## src/rtl/aes_red_pkg.sv

```systemverilog
// Shared definitions for the redundant AES state decoder: FSM encoding,
// reduction polynomial and block geometry.
package aes_red_pkg;

  localparam logic [8:0] AES_POLY = 9'h11B;
  localparam int         NB       = 16;
  localparam int         IDX_W    = 4;

  typedef enum logic [1:0] {
    ST_IDLE   = 2'd0,
    ST_DECODE = 2'd1,
    ST_OUT    = 2'd2,
    ST_FAULT  = 2'd3
  } state_e;

endpackage

```

## src/rtl/red_mod_aes.sv

```systemverilog
// Combinational reducer: remainder of an L-bit GF(2) polynomial modulo POLY,
// taken from the top bit downwards.
module red_mod_aes
  import aes_red_pkg::*;
#(
  parameter int         L    = 16,
  parameter logic [8:0] POLY = AES_POLY
) (
  input  logic [L-1:0] a_i,
  output logic [7:0]   r_o
);

  logic [L-1:0] poly_ext;
  logic [L-1:0] rem;

  // NOTE: blocking assignments here because rem is updated in place by each
  // loop step; this is pure combinational logic, not state.
  always_comb begin
    poly_ext = L'(POLY);
    rem      = a_i;
    for (int i = L - 1; i >= 8; i--) begin
      if (rem[i]) rem = rem ^ (poly_ext << (i - 8));
    end
    r_o = rem[7:0];
  end

endmodule

```

## src/rtl/aes_red_state_decoder.sv

```systemverilog
// Reduces two independently masked redundant AES state copies one byte per
// cycle, cross-checks them and hands out the ciphertext or locks into FAULT.
module aes_red_state_decoder #(
  parameter int         L        = 16,
  parameter logic [8:0] AES_POLY = aes_red_pkg::AES_POLY
) (
  input  logic              clk_i,
  input  logic              rst_ni,
  input  logic              in_valid_i,
  output logic              in_ready_o,
  input  logic [16*L-1:0]   state_a_i,
  input  logic [16*L-1:0]   state_b_i,
  output logic              out_valid_o,
  input  logic              out_ready_i,
  output logic [127:0]      data_o,
  output logic              fault_o
);
  import aes_red_pkg::*;

  state_e              state_q, state_d;
  logic [IDX_W-1:0]    cnt_q, cnt_d;
  logic                mis_q, mis_d;
  logic [NB*L-1:0]     sha_q, sha_d;
  logic [NB*L-1:0]     shb_q, shb_d;
  logic [127:0]        data_q, data_d;
  logic [7:0]          rem_a, rem_b;
  logic                mis_hit;

  // Two separate reducers so a single fault cannot corrupt both copies alike.
  red_mod_aes #(.L(L), .POLY(AES_POLY)) u_red_a (
    .a_i (sha_q[L-1:0]),
    .r_o (rem_a)
  );

  red_mod_aes #(.L(L), .POLY(AES_POLY)) u_red_b (
    .a_i (shb_q[L-1:0]),
    .r_o (rem_b)
  );

  assign mis_hit = (rem_a != rem_b);

  // NOTE: every variable gets its hold value first so no branch can leave it
  // unassigned and infer a latch.
  always_comb begin
    state_d = state_q;
    cnt_d   = cnt_q;
    mis_d   = mis_q;
    sha_d   = sha_q;
    shb_d   = shb_q;
    data_d  = data_q;
    unique case (state_q)
      ST_IDLE: begin
        if (in_valid_i) begin
          sha_d   = state_a_i;
          shb_d   = state_b_i;
          cnt_d   = '0;
          mis_d   = 1'b0;
          state_d = ST_DECODE;
        end
      end
      ST_DECODE: begin
        data_d[cnt_q*8 +: 8] = rem_a;
        mis_d = mis_q | mis_hit;
        sha_d = sha_q >> L;
        shb_d = shb_q >> L;
        cnt_d = cnt_q + 1'b1;
        // Last byte: a mismatch found on this very cycle must also count.
        if (cnt_q == IDX_W'(NB - 1)) state_d = mis_d ? ST_FAULT : ST_OUT;
      end
      ST_OUT: begin
        if (out_ready_i) state_d = ST_IDLE;
      end
      ST_FAULT: begin
        state_d = ST_FAULT;
      end
      default: state_d = ST_IDLE;
    endcase
  end

  // NOTE: the shift and data registers are reset too, so an aborted block
  // leaves no bytes behind for the next one or on data_o.
  always_ff @(posedge clk_i or negedge rst_ni) begin
    if (!rst_ni) begin
      // NOTE: non-blocking assignments for all state so every register
      // samples the pre-edge values of its neighbours.
      state_q <= ST_IDLE;
      cnt_q   <= '0;
      mis_q   <= 1'b0;
      sha_q   <= '0;
      shb_q   <= '0;
      data_q  <= '0;
    end else begin
      state_q <= state_d;
      cnt_q   <= cnt_d;
      mis_q   <= mis_d;
      sha_q   <= sha_d;
      shb_q   <= shb_d;
      data_q  <= data_d;
    end
  end

  assign in_ready_o  = rst_ni && (state_q == ST_IDLE);
  assign out_valid_o = (state_q == ST_OUT);
  assign fault_o     = (state_q == ST_FAULT);
  assign data_o      = fault_o ? 128'd0 : data_q;

endmodule

```

## config.mk

```make
export PLATFORM = ihp-sg13g2
export DESIGN_NAME = aes_red_state_decoder
export DESIGN_NICKNAME = d
export VERILOG_FILES = /design/src/rtl/aes_red_pkg.sv /design/src/rtl/red_mod_aes.sv /design/src/rtl/aes_red_state_decoder.sv
export SDC_FILE = /design/constraint.sdc
export NUM_CORES = 2
export LEC_CHECK = 0
export ABC_AREA = 1
export BUFFER_PORTS_ARGS = -buffer_cell sg13g2_buf_2
export CAP_MARGIN = 40
export CORE_MARGIN = 35
export CORE_UTILIZATION = 45
export DETAILED_ROUTE_END_ITERATION = 6
export PLACE_DENSITY = 0.72
export SYNTH_ARGS = -nofsm -noshare
export SYNTH_HDL_FRONTEND = slang
export SYNTH_SLANG_ARGS = --single-unit
```

## constraint.sdc

```tcl
create_clock -name clk_i -period 3.03 [get_ports clk_i]
set_input_delay 0 -clock clk_i [delete_from_list [all_inputs] [get_ports clk_i]]
set_output_delay 0 -clock clk_i [all_outputs]
set_load 0.01 [all_outputs]
```

==> run metrics <==
Core ar. 0.123 mm2; fillers 5782; initial antenna violation count 4; num rows 92; Place WS 819 ps; Synth area leader dfrbpq_1; share of the yosys chip area belonging to registers 56.4%; crit-path max FO 8; status finished with violations; share of cells above drive strength 1 15.5%; wire length on Metal2 89100 um; Critical Path Start Type flip-flop; largest cells by area after synthesis dfrbpq_1, a22oi_1, nand2_1, a21oi_1, inv_1; setup tns final 0 ps; Switching Share 15.6%; Yosys cell types 23; Area Overhead vs Synth 36.8%; cts repair resizes 0; clock sinks 647; Final #Nets 5608; synth warn 1; largest net degree at the start of global routing 17; first-pass GRT wire length 260000 um; Slew HR 77.0%; Synth Register Bits 647; full die area 0.179 mm2; drt pass-1 iters 5; Well Taps 0; insertion delay to the later sink of the worst-skew pair 350 ps; max-fanout violation count 1; Worst R2R Path Depth 11; Final WS setup 615 ps; Worst Setup End Kind flip-flop; final period utilization 79.7%; Mean Syn Cell Area 15.5 um2; # setup viols final 0; number of H-tree levels 4; CTS Hold Bufs 513; GRT overflow 0; Psw 3.06 mW; RSZ-0062 raised after global routing no; Iteration-0 DRC Markers 2930; Metal3 WL post-DR 75900 um; DRC 0; skew final 7.78 ps; final antenna-violating net count 0; Pwr Total 19.6 mW; PD cells 256 mW/mm2; Die W 423 um; Core Util, Final 62.6%; P_int 16.6 mW; DR vias/cell 6.46; fin. max-slew vios 0; GPL Wtd Cong 0.623; Initial Utilization 45.7%; fmax 414 MHz; Vert. Die Dim 423 um; violated checks max-fanout violations; CTS tree done; hpwl dp 128000 um; crit path DAT 2600 ps; part of the power in the clock network 41.4%; vias 33000; Syn Nets 4140; Hold Crit Class in -> async; I/O Pins 647; Final Hold Viols 0; Leakage 3570 nW; Routed WL per cell 35.9 um; Slew @ Worst Pin 577 ps; CP Data Required Time 3220 ps; CTS Buf Count 98; final hold slack 89.7 ps; worst setup path category reg -> reg; clock slew seen by the registers of the worst setup and hold paths 30 ps; total global routing track utilization 12.8%; sequential share of power 54.1%; logic gate share of total power 4.5%; setup bufs post-CTS 0; Total Wirelength 183000 um; post-synthesis cell area 0.0562 mm2; Max Cap Viol 0; Max Buffers Root-to-Sink 3; Metal4 wire len 17700 um; Mapped Cells 3624; IO Port Bufs 646; vias in the first global route 32600; top-area cell type share of the netlist area 56.4%; Worst VDD drop 20.0 mV; crit path time final 2420 ps; clock root cell buf_16
layer usage:
layer   up-vias  GRT usage [%]  share of wire [%]
Metal1    15400              -                  -
Metal2    15700           31.3                 49
Metal3     1845           18.9                 41
Metal4       52           2.24                9.7
Metal5        -         0.0890               0.33
cells in the mapped netlist:
cell,count
dfrbpq_1,647
o21ai_1,117
and2_1,1
nor3_1,4
a22oi_1,480
nand2b_1,3
buf_2,31
xor2_1,17
xnor2_1,42
inv_2,12
buf_4,12
mux2_1,1
nor2b_1,106
nor2_1,101
inv_1,561
nor2_2,6
nand2_1,685
inv_4,3
buf_8,8
nand2_2,4
nand3_1,18
a21oi_1,531
buf_1,234
power by group through the flow:
stage	Clock (mW)	Sequential, mW	Combinational [mW]
3_5_place_dp	0	10.7	0.410
4_1_cts	8.08	10.6	0.844
5_1_grt	8.47	10.6	0.913
3_3_place_gp	0	10.7	0.408
6_report	8.14	10.6	0.881
2_1_floorplan	0	10.7	0.00485
layout make-up:
class	instances	area (um2)	share of cell area, %
diodes	2	10.9	0.0142
clock buffers	113	5130	6.67
clock inverters	1	5.44	0.00708
inverters	576	3170	4.13
multi-input cells	2116	19000	24.7
flip-flops and latches	647	31700	41.2
repair buffers	1653	17900	23.2
cells by family (layout without fill, tap and decap cells):
group           Yosys count  count (layout)  synth area share [%]
simple gates            928             928                  12.5
xor+xnor                 59              59                  1.52
buf+inv                 861            2343                  9.82
compound gates         1128            1128                  19.7
mux                       1               1                0.0323
flops                   647             647                  56.4
other cells               0               2                     0
critical path, stage by stage, from the launching register on:
cell and delay (ps):
dfrbpq_1 220, inv_1 70, nor2_1 230, buf_1 270, buf_1 190, buf_1 180, buf_1 190, buf_1 190
buf_1 210, buf_1 210, nand2_1 130, a22oi_1 170
cell usage in the layout (no fill, tap or decap):
master,instances
a21oi_1,531
a22oi_1,480
and2_1,1
antennanp,2
buf_1,487
buf_16,113
buf_2,651
buf_4,1
buf_8,1
dfrbpq_1,647
dlygate4sd3_1,513
inv_1,562
inv_2,12
inv_4,3
mux2_1,1
nand2_1,685
nand2_2,4
nand2b_1,3
nand3_1,18
nor2_1,101
nor2_2,6
nor2b_1,106
nor3_1,4
o21ai_1,117
xnor2_1,42
xor2_1,17
flip-flops by register name (all words and copies together), names as in the netlist:
name / flops
cnt_q: 4
state_q: 2
data_q: 128
sha_q: 256
mis_q: 1
shb_q: 256
per-stage QoR:
stage / cells / instance area (um2)
after detailed placement: 4479 / 63300
after global placement: 4479 / 63300
after global routing: 5108 / 76900
final: 5108 / 76900
after CTS: 5106 / 76800
after floorplan: 3624 / 56200
worst paths after layout:
check | startpoint | to | slack (ps)
hold reg to reg | data_q[111] | data_q[111] | 290
hold / removal | rst_ni | sha_q[169] | 90
setup reg to reg | state_q[0] | shb_q[86] | 610
max in group asynchronous | rst_ni | sha_q[24] | 1890
min in group clk_i | in_valid_i | sha_q[241] | 180
setup / recovery | state_q[0] | shb_q[86] | 610
Power figures use the tool's default switching activity.
